## config.mk

```make
export PLATFORM = ihp-sg13g2
export DESIGN_NAME = bcd_operand_entry
export DESIGN_NICKNAME = d
export VERILOG_FILES = /design/src/rtl/bcd_operand_entry.sv
export SDC_FILE = /design/constraint.sdc
export NUM_CORES = 1
export LEC_CHECK = 0
export BUFFER_PORTS_ARGS = -buffer_cell sg13g2_buf_2
export CAP_MARGIN = 20
export CORE_MARGIN = 24
export CORE_UTILIZATION = 50
export CTS_CLUSTER_SIZE = 8
export DETAILED_ROUTE_END_ITERATION = 16
export HOLD_SLACK_MARGIN = 0.06
export PLACE_DENSITY = 0.75
export SYNTH_ARGS = -nofsm -noshare
export SYNTH_HDL_FRONTEND = slang
export SYNTH_SLANG_ARGS = --single-unit
export TNS_END_PERCENT = 50
```

## constraint.sdc

```tcl
create_clock -name clk -period 1.89 [get_ports clk]
set_clock_uncertainty 0.1 [all_clocks]
set_input_delay 0.189 -clock clk [delete_from_list [all_inputs] [get_ports clk]]
set_output_delay 0.189 -clock clk [all_outputs]
set_load 0.03 [all_outputs]
```

## src/rtl/bcd_operand_entry.sv

```systemverilog
// bcd_operand_entry
// Keypad-driven operand entry sequencer feeding a 3-digit signed BCD
// add/subtract unit. Collects operand A, operator, operand B and '=',
// then presents the operands with a valid/ready handshake.
//
// Ports:
//   clk, rst_n         clock (rising edge), async active-low reset
//   key_valid/key_code key strobe and code (0-9 digit, 10 '+', 11 '-',
//                      12 '=', 13 clear, 14 sign toggle, others ignored)
//   op_ready           downstream accepts operands
//   A, B               BCD operands, MS digit in the top nibble
//   Asign, Bsign, Mode operand signs (1 = negative), 0 = add / 1 = subtract
//   op_valid           operands complete and stable
//   entry_val/_sign    operand currently being typed, for the display
//   ovf_err            sticky: a digit was dropped on a full operand
//   res, res_sign      (BCD_ENTRY_CHAIN_EN only) adder result for chaining
//
// Optional feature: define BCD_ENTRY_CHAIN_EN to let '+'/'-' after a
// completed calculation reuse the adder result as the next operand A.
module bcd_operand_entry #(
  parameter int unsigned NDIG  = 3,
  parameter int unsigned KEY_W = 5
) (
  input  logic                clk,
  input  logic                rst_n,
  input  logic                key_valid,
  input  logic [KEY_W-1:0]    key_code,
  input  logic                op_ready,
`ifdef BCD_ENTRY_CHAIN_EN
  input  logic [4*NDIG-1:0]   res,
  input  logic                res_sign,
`endif
  output logic [4*NDIG-1:0]   A,
  output logic [4*NDIG-1:0]   B,
  output logic                Asign,
  output logic                Bsign,
  output logic                Mode,
  output logic                op_valid,
  output logic [4*NDIG-1:0]   entry_val,
  output logic                entry_sign,
  output logic                ovf_err
);

  localparam int unsigned OW = 4 * NDIG;
  localparam int unsigned CW = $clog2(NDIG + 1);

  localparam logic [KEY_W-1:0] K_PLUS  = KEY_W'(10);
  localparam logic [KEY_W-1:0] K_MINUS = KEY_W'(11);
  localparam logic [KEY_W-1:0] K_EQ    = KEY_W'(12);
  localparam logic [KEY_W-1:0] K_CLR   = KEY_W'(13);
  localparam logic [KEY_W-1:0] K_TOG   = KEY_W'(14);
  localparam logic [CW-1:0]    CNT_FULL = CW'(NDIG);

  typedef enum logic [1:0] {
    S_A    = 2'd0,
    S_B    = 2'd1,
    S_REQ  = 2'd2,
    S_DONE = 2'd3
  } state_t;

  state_t         state, state_n;
  logic [CW-1:0]  cnt_a, cnt_b, cnt_a_n, cnt_b_n;
  logic [OW-1:0]  a_n, b_n;
  logic           as_n, bs_n, mode_n, ovf_n;

  // Key decode
  logic           k_digit, k_op, k_eq, k_clr, k_tog;
  logic [3:0]     digit;

  assign digit   = key_code[3:0];
  assign k_digit = key_valid && (key_code < KEY_W'(10));
  assign k_op    = key_valid && ((key_code == K_PLUS) || (key_code == K_MINUS));
  assign k_eq    = key_valid && (key_code == K_EQ);
  assign k_clr   = key_valid && (key_code == K_CLR);
  assign k_tog   = key_valid && (key_code == K_TOG);

  // State and output registers
  always_ff @(posedge clk or negedge rst_n) begin
    if (!rst_n) begin
      state      <= S_A;
      cnt_a      <= '0;
      cnt_b      <= '0;
      A          <= '0;
      B          <= '0;
      Asign      <= 1'b0;
      Bsign      <= 1'b0;
      Mode       <= 1'b0;
      op_valid   <= 1'b0;
      entry_val  <= '0;
      entry_sign <= 1'b0;
      ovf_err    <= 1'b0;
    end else begin
      state      <= state_n;
      cnt_a      <= cnt_a_n;
      cnt_b      <= cnt_b_n;
      A          <= a_n;
      B          <= b_n;
      Asign      <= as_n;
      Bsign      <= bs_n;
      Mode       <= mode_n;
      op_valid   <= (state_n == S_REQ);
      entry_val  <= (state_n == S_A) ? a_n  : b_n;
      entry_sign <= (state_n == S_A) ? as_n : bs_n;
      ovf_err    <= ovf_n;
    end
  end

  // Next-state and next-operand logic
  always_comb begin
    state_n = state;
    cnt_a_n = cnt_a;
    cnt_b_n = cnt_b;
    a_n     = A;
    b_n     = B;
    as_n    = Asign;
    bs_n    = Bsign;
    mode_n  = Mode;
    ovf_n   = ovf_err;

    if (k_clr) begin
      // Clear wins over everything, including a pending handshake
      state_n = S_A;
      cnt_a_n = '0;
      cnt_b_n = '0;
      a_n     = '0;
      b_n     = '0;
      as_n    = 1'b0;
      bs_n    = 1'b0;
      mode_n  = 1'b0;
      ovf_n   = 1'b0;
    end else begin
      case (state)
        S_A: begin
          if (k_digit) begin
            if (cnt_a == CNT_FULL) begin
              ovf_n = 1'b1;
            end else begin
              a_n = (A << 4) | OW'(digit);
              // Leading zeros do not consume a digit position
              if (!((cnt_a == '0) && (digit == 4'd0))) cnt_a_n = cnt_a + CW'(1);
            end
          end else if (k_op) begin
            mode_n  = (key_code == K_MINUS);
            state_n = S_B;
          end else if (k_tog) begin
            as_n = ~Asign;
          end
        end

        S_B: begin
          if (k_digit) begin
            if (cnt_b == CNT_FULL) begin
              ovf_n = 1'b1;
            end else begin
              b_n = (B << 4) | OW'(digit);
              if (!((cnt_b == '0) && (digit == 4'd0))) cnt_b_n = cnt_b + CW'(1);
            end
          end else if (k_op) begin
            mode_n = (key_code == K_MINUS);
          end else if (k_eq) begin
            state_n = S_REQ;
          end else if (k_tog) begin
            bs_n = ~Bsign;
          end
        end

        S_REQ: begin
          // Operands frozen; only the handshake (or clear) leaves this state
          if (op_valid && op_ready) state_n = S_DONE;
        end

        S_DONE: begin
          if (k_digit) begin
            // New calculation: first digit starts a fresh operand A
            state_n = S_A;
            a_n     = OW'(digit);
            b_n     = '0;
            as_n    = 1'b0;
            bs_n    = 1'b0;
            mode_n  = 1'b0;
            cnt_a_n = (digit == 4'd0) ? CW'(0) : CW'(1);
            cnt_b_n = '0;
          end
`ifdef BCD_ENTRY_CHAIN_EN
          else if (k_op) begin
            // Chain: previous result becomes a full operand A
            state_n = S_B;
            a_n     = res;
            as_n    = res_sign;
            b_n     = '0;
            bs_n    = 1'b0;
            mode_n  = (key_code == K_MINUS);
            cnt_a_n = CNT_FULL;
            cnt_b_n = '0;
          end
`endif
        end

        default: state_n = S_A;
      endcase
    end
  end

endmodule

```

==> key figures, run 1 <==
Outcome
  • Outcome: finished, final reports clean

Route
  • Wl on Metal2: 4.44 mm
  • WL Metal4: 163 um
  • Drt first-iter violations: 137
  • DR vias: 1877
  • Metal3 routed WL: 3.58 mm
  • DRT Pass-1 Iters: 4
  • Routed len/inst: 27.2 um
  • Via-to-Cell Ratio: 6.24
  • Post-route ant nets: 0
  • Drt total wl: 8.19 mm
  • DR DRC count: 0

GRT
  • Total grt overflow: 0
  • Tot GR Track Use: 5.91%
  • Antenna violations before repair: 0
  • Largest net degree at the start of global routing: 9
  • Vias in the first global route: 1914
  • First-pass GRT wire length: 12.6 mm

Logic synthesis
  • Yosys warnings: 1
  • Syn_nets: 238
  • Dominant synthesized flop cell: dfrbpq_1
  • Syn Area/Cell: 18.0 um2
  • Register area share after synthesis: 56.9%
  • Synthesized area: 4130 um2
  • Yosys reg bits: 48
  • Cell count after synthesis: 229
  • Count of different cell masters after synthesis: 26

Worst setup path
  • Worst r2r path cells: 7
  • Crit start category: flip-flop
  • WS Path Type: flip-flop to flip-flop
  • Crit path DAT: 1580 ps
  • Worst path required time: 1900 ps
  • Crit. End Element: flip-flop
  • Worst Path Max Fanout: 7

Clocking
  • CTS max path bufs: 2
  • PostCTS Resize Cnt: 0
  • Root Buffer: buf_4
  • H-tree depth: 3
  • CTS Buf Count: 9
  • CTS tree: built
  • Clk sink count: 48
  • Worst-skew pair later-pin latency: 230 ps
  • Clock-pin slew on the worst setup and hold paths: 50 ps

Place
  • GPL Wtd Cong: 0.494
  • DP Wirelength: 6.40 mm
  • IO buf count: 50

Timing
  • Setup Total Neg Slack: 0 ps
  • Max-fanout violation count: 0
  • Worst-margin pin slew: 433 ps
  • Tmin final: 1560 ps
  • Slew Viols, Final: 0
  • Setup-failing EPs final: 0
  • RSZ-0062 raised after global routing: false
  • WHS: 81.9 ps
  • Fmax achieved: 640 MHz
  • Final Hold Fails: 0
  • Fin crit share: 82.7%
  • Max-slew headroom: 82.7%

Cells and area
  • Antenna Cells: 0
  • Commonest non-fill, non-tap cell in the layout: buf_2
  • Commonest non-fill, non-tap cells in the layout: buf_2, dfrbpq_1, o21ai_1, nand2_1, buf_1
  • Ratio of cells with drive above 1 in the final layout: 20.6%
  • Finished Core Util: 60.2%
  • Area Overhead vs Synth: 14.9%
  • Layout fillers: 420
  • Fin nets: 312

Floorplan
  • Std-Cell Rows: 23
  • Width of the die: 139 um
  • Die ar.: 19300 um2
  • Die Y: 139 um
  • Core Region: 7890 um2
  • Starting density of the core: 52.4%
  • Tap Count: 0
  • Num ports: 51

Min path
  • HP Class: input port to flip-flop
  • Hold Crit Depth: 3

Pwr
  • Max rail drop VDD: 15.1 mV
  • P per Cell Area: 777 nW/um2
  • Lkg Pwr: 218 nW

Run
  • Max Cap Viol: 0
[power breakdown]
part           internal [mW]  switching (mW)
clock network          0.175           0.208
registers               1.90           0.154
logic                  0.485           0.770
total                   2.56            1.13
[critical path, stage by stage, from the launching register on]
cell and delay [ps]:
dfrbpq_1 250, buf_1 140, nor2_1 190, a21oi_1 240, buf_1 180, o21ai_1 130
a21oi_1 100, mux2_1 120
[state kept, by name, indices dropped and copies added, names as in the netlist]
name / cells
Mode: 1
A: 12
entry_val: 12
Asign: 1
Bsign: 1
B: 12
entry_sign: 1
cnt_b: 2
op_valid: 1
ovf_err: 1
cnt_a: 2
state: 2
[per-stage QoR]
stage	cells	setup slack (ps)	cell area, um2	total power, mW
after floorplan	229	366	4130	2.93
after global placement	291	223	4600	3.32
after detailed placement	291	202	4600	3.34
after CTS	300	355	4730	3.72
after global routing	301	202	4750	3.88
final	301	327	4750	3.69
[synthesized netlist by cell type (all sizes together), types with 5 or more instances]
cell    count  share of area, %
o21ai      32               7.0
inv        18               2.4
nand2      27               4.7
a21oi      24               5.3
nand3       9               2.0
buf        13               4.0
nor3        5               1.4
nand4       5               1.3
mux2       14               6.1
nor2        5              0.88
dfrbpq     48                57
nand2b      5               1.1
[logic make-up (layout without fill, tap and decap cells)]
| logic type | count (synthesis) | count (layout) | share of synthesized area (%) |
|---|---|---|---|
| and+or+nand+nor | 73 | 73 | 16.0 |
| DFF | 48 | 48 | 56.9 |
| AOI/OAI and AO/OA | 63 | 63 | 14.5 |
| muxes | 14 | 14 | 6.15 |
| buffers and inverters | 31 | 103 | 6.37 |
[area by class of cell]
cell class	instances	area [um2]	area share, %
clock buffer	9	131	2.75
sequential	48	2350	49.5
inverter	18	98.0	2.06
timing repair buffer	76	651	13.7
multi-input combinational	150	1520	31.9
[per-layer routing]
layer   vias up  track usage [%]  share of wire, %
Metal4        0                0               2.0
Metal2      851             15.3                54
Metal3       43             9.04                44
Metal1      983                -                 -
Metal5        -                0                 0
[worst paths after layout]
kind | startpoint | endpoint | slack [ps]
max in group asynchronous | rst_n | A[5]$_DFF_PN0_ | 740
setup reg to reg | state[1]$_DFF_PN0_ | entry_val[3]$_DFF_PN0_ | 330
setup / recovery | state[1]$_DFF_PN0_ | entry_val[3]$_DFF_PN0_ | 330
min in group asynchronous | rst_n | B[8]$_DFF_PN0_ | 440
hold / removal | key_code[4] | Mode$_DFFE_PN0P_ | 80
hold reg to reg | Mode$_DFFE_PN0P_ | Mode$_DFFE_PN0P_ | 200
[repair_timing]
item / CTS / global route
hold buffers: 0 / 1
endpoints found under the hold margin: 0 / 3
setup buffers: 0 / 0
Note: power is estimated with default switching activity, not from simulation.
==> run 2, diff against run 1 <==
--- a/config.mk
+++ b/config.mk
@@ -5,6 +5,7 @@
 export SDC_FILE = /design/constraint.sdc
 export NUM_CORES = 1
 export LEC_CHECK = 0
+export ABC_AREA = 1
 export BUFFER_PORTS_ARGS = -buffer_cell sg13g2_buf_2
 export CAP_MARGIN = 20
 export CORE_MARGIN = 24
==> constraint.sdc (replaced) <==
create_clock -name clk -period 1.5 [get_ports clk]
set_clock_uncertainty 0.1 [all_clocks]
set_input_delay 0.15 -clock clk [delete_from_list [all_inputs] [get_ports clk]]
set_output_delay 0.15 -clock clk [all_outputs]
set_load 0.03 [all_outputs]
==> key figures, run 2 <==
Place
  • GPL Wtd Cong: 0.509 (+3.1%)
  • IO buf count: 50 (unchanged)
  • Area post-placement: 4870 um2 (+5.9%)
  • DP Wirelength: 7.04 mm (+10%)
  • Post-place setup slack: 78.8 ps (-123 ps)

Clocking
  • CTS max path bufs: 2 (unchanged)
  • Clock-pin slew on the worst setup and hold paths: 50 ps (about the same)
  • CTS tree: built
  • H-tree depth: 3 (unchanged)
  • Clk sink count: 48 (unchanged)
  • CTS Buf Count: 9 (unchanged)
  • Worst-skew pair later-pin latency: 230 ps (about the same)
  • Root Buffer: buf_4

Worst setup path
  • Critical path's largest stage delay: 360 ps (+110 ps)
  • Worst path slowest cell: dlygate4sd3_1
  • Worst Path Max Fanout: 7 (unchanged)
  • WS Path Type: input port to flip-flop
  • CP bufs+invs: 5 (+3)
  • CP cell instances: dlygate4sd3_1, buf_4, nand2_2, nand3_1, buf_2, nand2_2, nand2_2, a21oi_2, buf_8, buf_4, nand3_1, nand2_1
  • Crit. End Element: flip-flop
  • Crit. Startpoint: key_code[1]
  • Crit path DAT: 1440 ps (-140 ps)
  • Worst reg-to-reg setup slack: 120 ps (-210 ps)
  • Worst path required time: 1510 ps (-390 ps)
  • Crit start category: input port
  • Top delay family on crit path: buffers and inverters
  • Reg2reg start: state[0]$_DFF_PN0_
  • Worst path most repeated cell: nand2_2

Timing
  • Tmin final: 1430 ps
  • RSZ-0062 raised after global routing: false
  • Setup Total Neg Slack: 0 ps (unchanged)
  • Setup-failing EPs final: 0 (unchanged)
  • Setup ws final: 65.1 ps (-262 ps)
  • Fin crit share: 95.7%
  • Slew Viols, Final: 0 (unchanged)
  • Final Hold Fails: 0 (unchanged)
  • Max-slew headroom: 86.3% (+3.6 points)
  • Max-fanout violation count: 0 (unchanged)
  • Fmax achieved: 697 MHz
  • WHS: 107 ps (+25.0 ps)
  • Worst-margin pin slew: 342 ps (-90.3 ps)

Route
  • Drt first-iter violations: 138 (+0.73%)
  • DR DRC count: 0 (unchanged)
  • Routed len/inst: 23.7 um (-13%)
  • Via-to-Cell Ratio: 5.77 (-7.5%)
  • Drt total wl: 8.77 mm (+7.1%)
  • Post-route ant nets: 0 (unchanged)
  • DRT Pass-1 Iters: 4 (unchanged)
  • DR vias: 2135 (+14%)

Logic synthesis
  • Yosys reg bits: 48 (unchanged)
  • Count leader, synth: nand2_1
  • Register area share after synthesis: 55.9% (-1.0 points)
  • Commonest cells in the netlist: nand2_1, dfrbpq_1, nand3_1, nor2_1, a21oi_1
  • Ranking of synthesized cells by area: dfrbpq_1, nand2_1, nand3_1, a21oi_1, nor2_1
  • Synthesized area: 4210 um2 (+1.8%)
  • Yosys warnings: 1 (unchanged)
  • Syn_nets: 284 (+19%)
  • Dominant synthesized flop cell: dfrbpq_1
  • Cell count after synthesis: 275 (+20%)
  • Dominant cell type by area after synthesis: dfrbpq_1
  • Count of different cell masters after synthesis: 21 (-19%)
  • Syn Area/Cell: 15.3 um2 (-15%)
  • Post-synth top area share: 55.9% (-1.0 points)

Pwr
  • Lkg Pwr: 206 nW (-5.4%)
  • Sw Share: 32.3% (+1.6 points)
  • Max rail drop VDD: 10.2 mV (-33%)
  • Int Pwr: 3.25 mW (+27%)
  • Psw: 1.55 mW (+37%)
  • Combinational share of power: 35.0% (+1.0 points)
  • Seq pwr share: 54.7% (-0.9 points)
  • P per Cell Area: 937 nW/um2 (+21%)
  • Clk pwr share: 10.4% (about the same)

GRT
  • Largest net degree at the start of global routing: 9 (unchanged)
  • Antenna violations before repair: 0 (unchanged)
  • Total grt overflow: 0 (unchanged)
  • First-pass GRT wire length: 13.8 mm (+9.6%)
  • Tot GR Track Use: 6.29% (+0.38 points)
  • Vias in the first global route: 2204 (+15%)

Cells and area
  • Largest registers: A (12), B (12), entry_val (12)
  • Antenna Cells: 0 (unchanged)
  • Design Area, Final: 5130 um2 (+8.0%)
  • Area Overhead vs Synth: 21.9%
  • Commonest non-fill, non-tap cell in the layout: nand2_1
  • Fin nets: 381 (+22%)
  • Ratio of cells with drive above 1 in the final layout: 24.3% (+3.7 points)
  • Commonest non-fill, non-tap cells in the layout: nand2_1, buf_2, dfrbpq_1, nand3_1, buf_1
  • Layout fillers: 420 (unchanged)

Floorplan
  • Die Y: 140 um (+0.60%)
  • Width of the die: 140 um (+0.60%)
  • Die ar.: 19500 um2 (+1.2%)
  • Num ports: 51 (unchanged)
  • Core Region: 7970 um2 (+1.1%)
  • Starting density of the core: 52.8% (+0.41 points)
  • Std-Cell Rows: 23 (unchanged)
  • Tap Count: 0 (unchanged)

Outcome
  • Outcome: finished, final reports clean

Min path
  • HP Class: input port to flip-flop
  • Worst hold start: key_code[3]

Run
  • Max Cap Viol: 0 (unchanged)
[run 2: path summary, 6_finish.rpt]
path,endpoint,cells after the start
max,entry_val[1]$_DFF_PN0_,12
min,Mode$_DFFE_PN0P_,5
min in group asynchronous,B[7]$_DFF_PN0_,2
max reg2reg,entry_val[1]$_DFF_PN0_,8
min reg2reg,Mode$_DFFE_PN0P_,2
max in group asynchronous,entry_val[1]$_DFF_PN0_,4
[run 2: worst register-to-register path: cells and delay by family, from the launching register on]
family / cells / stage delay (ps)
and+or+nand+nor: 6 / 660
DFF: 1 / 230
AOI/OAI and AO/OA: 1 / 100
buffers and inverters: 1 / 160
[run 2: cell families (layout without fill, tap and decap cells)]
family                 Yosys count  count (layout)  synth area share [%]
AND/OR/NAND/NOR                177             177                  33.9
flip-flops                      48              48                  55.9
AO/OA/AOI/OAI                   25              25                  5.52
buffers and inverters           24             119                  4.31
XOR/XNOR                         1               1                 0.345
[run 2: cell type report]
| cell class | instances | area [um2] | share of cell area [%] |
|---|---|---|---|
| clock buffers | 9 | 131 | 2.55 |
| inverters | 16 | 96.2 | 1.87 |
| multi-input cells | 203 | 1680 | 32.8 |
| flip-flops and latches | 48 | 2350 | 45.8 |
| repair buffers | 94 | 869 | 16.9 |
[run 2: power by group through the flow]
stage	Clock (mW)	Sequential [mW]	Combinational, mW
2_1_floorplan	0	3.00	0.650
3_3_place_gp	0	2.64	1.64
3_5_place_dp	0	2.64	1.66
4_1_cts	0.507	2.63	1.67
5_1_grt	0.553	2.67	1.86
6_report	0.498	2.63	1.68
[run 2: metal layers]
metal	vias up	share of wire [%]	routed length [um]	track usage (%)
Metal1	1122	-	-	-
Metal2	960	52	4560	15.2
Metal3	51	45	3990	10.5
Metal4	2	2.4	214	0
Metal5	-	0.034	3	0
[run 2: what timing repair did]
item	in CTS	in global routing
resized for setup	0	8
setup buffers	0	4
endpoints found under the setup margin	0	15
hold buffers	4	0
endpoints found under the hold margin	4	0
[run 2: per-stage QoR]
| step | util, % | power, mW | cells |
|---|---|---|---|
| global route | 64.4 | 5.08 | 370 |
| finish | 64.4 | 4.80 | 370 |
| global placement | 61.1 | 4.28 | 353 |
| floorplan | - | 3.65 | 275 |
| detailed placement | 61.1 | 4.31 | 353 |
| CTS | 63.6 | 4.80 | 366 |
==> run 3, diff against run 2 <==
--- a/config.mk
+++ b/config.mk
@@ -8,12 +8,12 @@
 export ABC_AREA = 1
 export BUFFER_PORTS_ARGS = -buffer_cell sg13g2_buf_2
 export CAP_MARGIN = 20
-export CORE_MARGIN = 24
+export CORE_MARGIN = 22
 export CORE_UTILIZATION = 50
 export CTS_CLUSTER_SIZE = 8
 export DETAILED_ROUTE_END_ITERATION = 16
 export HOLD_SLACK_MARGIN = 0.06
-export PLACE_DENSITY = 0.75
+export PLACE_DENSITY_LB_ADDON = 0.25
 export SYNTH_ARGS = -nofsm -noshare
 export SYNTH_HDL_FRONTEND = slang
 export SYNTH_SLANG_ARGS = --single-unit
==> key figures, run 3 (synthesized netlist as in run 2, its figures left out) <==
Outcome
  • Outcome: finished, final reports clean

Floorplan
  • Width of the die: 136 um (-2.9%)
  • Die Y: 136 um (-2.9%)
  • Core Region: 8270 um2 (+3.8%)
  • Tap Count: 0 (unchanged)
  • Starting density of the core: 50.9% (-1.9 points)
  • Die ar.: 18400 um2 (-5.6%)
  • Std-Cell Rows: 24 (+4.3%)
  • Num ports: 51 (unchanged)

Clocking
  • CTS Buf Count: 9 (unchanged)
  • H-tree depth: 3 (unchanged)
  • Clock-pin slew on the worst setup and hold paths: 50 ps (about the same)
  • PostCTS Resize Cnt: 0 (unchanged)
  • Root Buffer: buf_4
  • CTS tree: built
  • Worst-skew pair later-pin latency: 230 ps (about the same)
  • Clk sink count: 48 (unchanged)
  • CTS max path bufs: 2 (unchanged)

Pwr
  • Int Pwr: 3.28 mW (+0.72%)
  • P per Cell Area: 953 nW/um2 (+1.7%)
  • Psw: 1.53 mW (-1.6%)
  • Seq pwr share: 54.7% (about the same)
  • Clk pwr share: 10.0% (-0.4 points)
  • Max rail drop VDD: 6.94 mV (-32%)
  • Sw Share: 31.8% (-0.51 points)
  • Lkg Pwr: 230 nW (+12%)
  • Combinational share of power: 35.4% (+0.4 points)

Place
  • DP Wirelength: 6.72 mm (-4.6%)
  • IO buf count: 50 (unchanged)
  • GPL Wtd Cong: 0.494 (-2.9%)
  • Area post-placement: 4880 um2 (+0.11%)
  • Post-place setup slack: 52.1 ps (-26.8 ps)

Route
  • Wl on Metal2: 4.38 mm (-4.1%)
  • DRT Pass-1 Iters: 4 (unchanged)
  • Metal3 routed WL: 3.85 mm (-3.6%)
  • Post-route ant nets: 0 (unchanged)
  • Via-to-Cell Ratio: 5.77 (about the same)
  • Routed len/inst: 23.5 um (-0.73%)
  • Drt first-iter violations: 107 (-22%)
  • DR vias: 2048 (-4.1%)
  • Drt total wl: 8.35 mm (-4.8%)
  • WL Metal4: 129 um (-40%)
  • DR DRC count: 0 (unchanged)

Timing
  • Worst-margin pin slew: 314 ps (-28.7 ps)
  • Setup ws final: 126 ps (+60.6 ps)
  • Slew Viols, Final: 0 (unchanged)
  • Fin crit share: 91.6% (-4.0 points)
  • Fmax achieved: 728 MHz (+4.4%)
  • Setup-failing EPs final: 0 (unchanged)
  • Tmin final: 1370 ps (-60.6 ps)
  • Max-fanout violation count: 0 (unchanged)
  • WHS: 77.6 ps (-29.3 ps)
  • Final Hold Fails: 0 (unchanged)
  • Max-slew headroom: 87.5% (+1.1 points)
  • Setup Total Neg Slack: 0 ps (unchanged)
  • RSZ-0062 raised after global routing: false

Cells and area
  • Fin nets: 366 (-3.9%)
  • Largest registers: A (12), B (12), entry_val (12)
  • Design Area, Final: 5040 um2 (-1.7%)
  • Ratio of cells with drive above 1 in the final layout: 25.1% (+0.75 points)
  • Finished Core Util: 60.9% (-3.4 points)
  • Commonest non-fill, non-tap cells in the layout: nand2_1, buf_2, dfrbpq_1, nand3_1, nor2_1
  • Antenna Cells: 0 (unchanged)
  • Commonest non-fill, non-tap cell in the layout: nand2_1
  • Area Overhead vs Synth: 19.8%

Worst setup path
  • Crit. End Element: flip-flop
  • Worst Path Max Fanout: 7 (unchanged)
  • Crit path DAT: 1390 ps (-50 ps)
  • WS Path Type: flip-flop to flip-flop
  • Crit start category: flip-flop
  • Worst path required time: 1510 ps (about the same)

GRT
  • Largest net degree at the start of global routing: 9 (unchanged)
  • Tot GR Track Use: 6.57% (+0.28 points)
  • Total grt overflow: 0 (unchanged)
  • First-pass GRT wire length: 13.1 mm (-5.1%)
  • Antenna violations before repair: 0 (unchanged)
  • Vias in the first global route: 2080 (-5.6%)

Run
  • Max Cap Viol: 0 (unchanged)

Min path
  • HP Class: input port to asynchronous set/reset pin
==> run 3: power groups by stage <==
stage	combinational [mW]	clock, mW	sequential [mW]
after global routing	1.86	0.542	2.66
after CTS	1.72	0.498	2.63
after global placement	1.70	0	2.65
final	1.70	0.479	2.63
after detailed placement	1.71	0	2.65
after floorplan	0.650	0	3.00
==> run 3: worst paths after layout <==
kind                               startpoint  depth (start not counted)  slack, ps                 endpoint
hold / removal                          rst_n                          1         80     entry_sign$_DFF_PN0_
setup reg to reg           state[1]$_DFF_PN0_                          9        130   entry_val[5]$_DFF_PN0_
max in group asynchronous               rst_n                          3        860  entry_val[11]$_DFF_PN0_
hold reg to reg              Mode$_DFFE_PN0P_                          2        190         Mode$_DFFE_PN0P_
setup / recovery           state[1]$_DFF_PN0_                          9        130   entry_val[5]$_DFF_PN0_
min in group clk                  key_code[1]                          3         80           B[1]$_DFF_PN0_
==> run 3: routing by layer <==
metal   track usage [%]  share of wire, %  vias up
Metal5                0                 0        -
Metal4                0               1.5        0
Metal3             10.4                46       20
Metal2             16.7                52      941
Metal1                -                 -     1087
==> run 3: stage by stage <==
stage / instances / total power [mW]
floorplan: 275 / 3.65
global placement: 344 / 4.34
CTS: 355 / 4.85
detailed placement: 344 / 4.36
global route: 355 / 5.07
finish: 355 / 4.80
==> run 3: worst max-delay path, cell delays in order, from the launching register on <==
cell and delay [ps]:
dfrbpq_1 230, inv_1 90, nand2_1 90, buf_1 120
nor2_1 60, a21oi_2 140, nand2_2 190, buf_8 130
nand2_1 40, nand2_1 50
==> run 3: final cells by class <==
type / count / area (um2)
flip-flops and latches: 48 / 2350
inverters: 16 / 94.3
clock buffers: 9 / 131
fillers: 446 / 3230
multi-input cells: 203 / 1670
repair buffers: 79 / 789
==> run 3: repair_timing <==
action                                  CTS  global route
endpoints found under the setup margin    0             0
setup buffers                             0             0
hold buffers                              2             0
hold endpoints to repair                  1             0
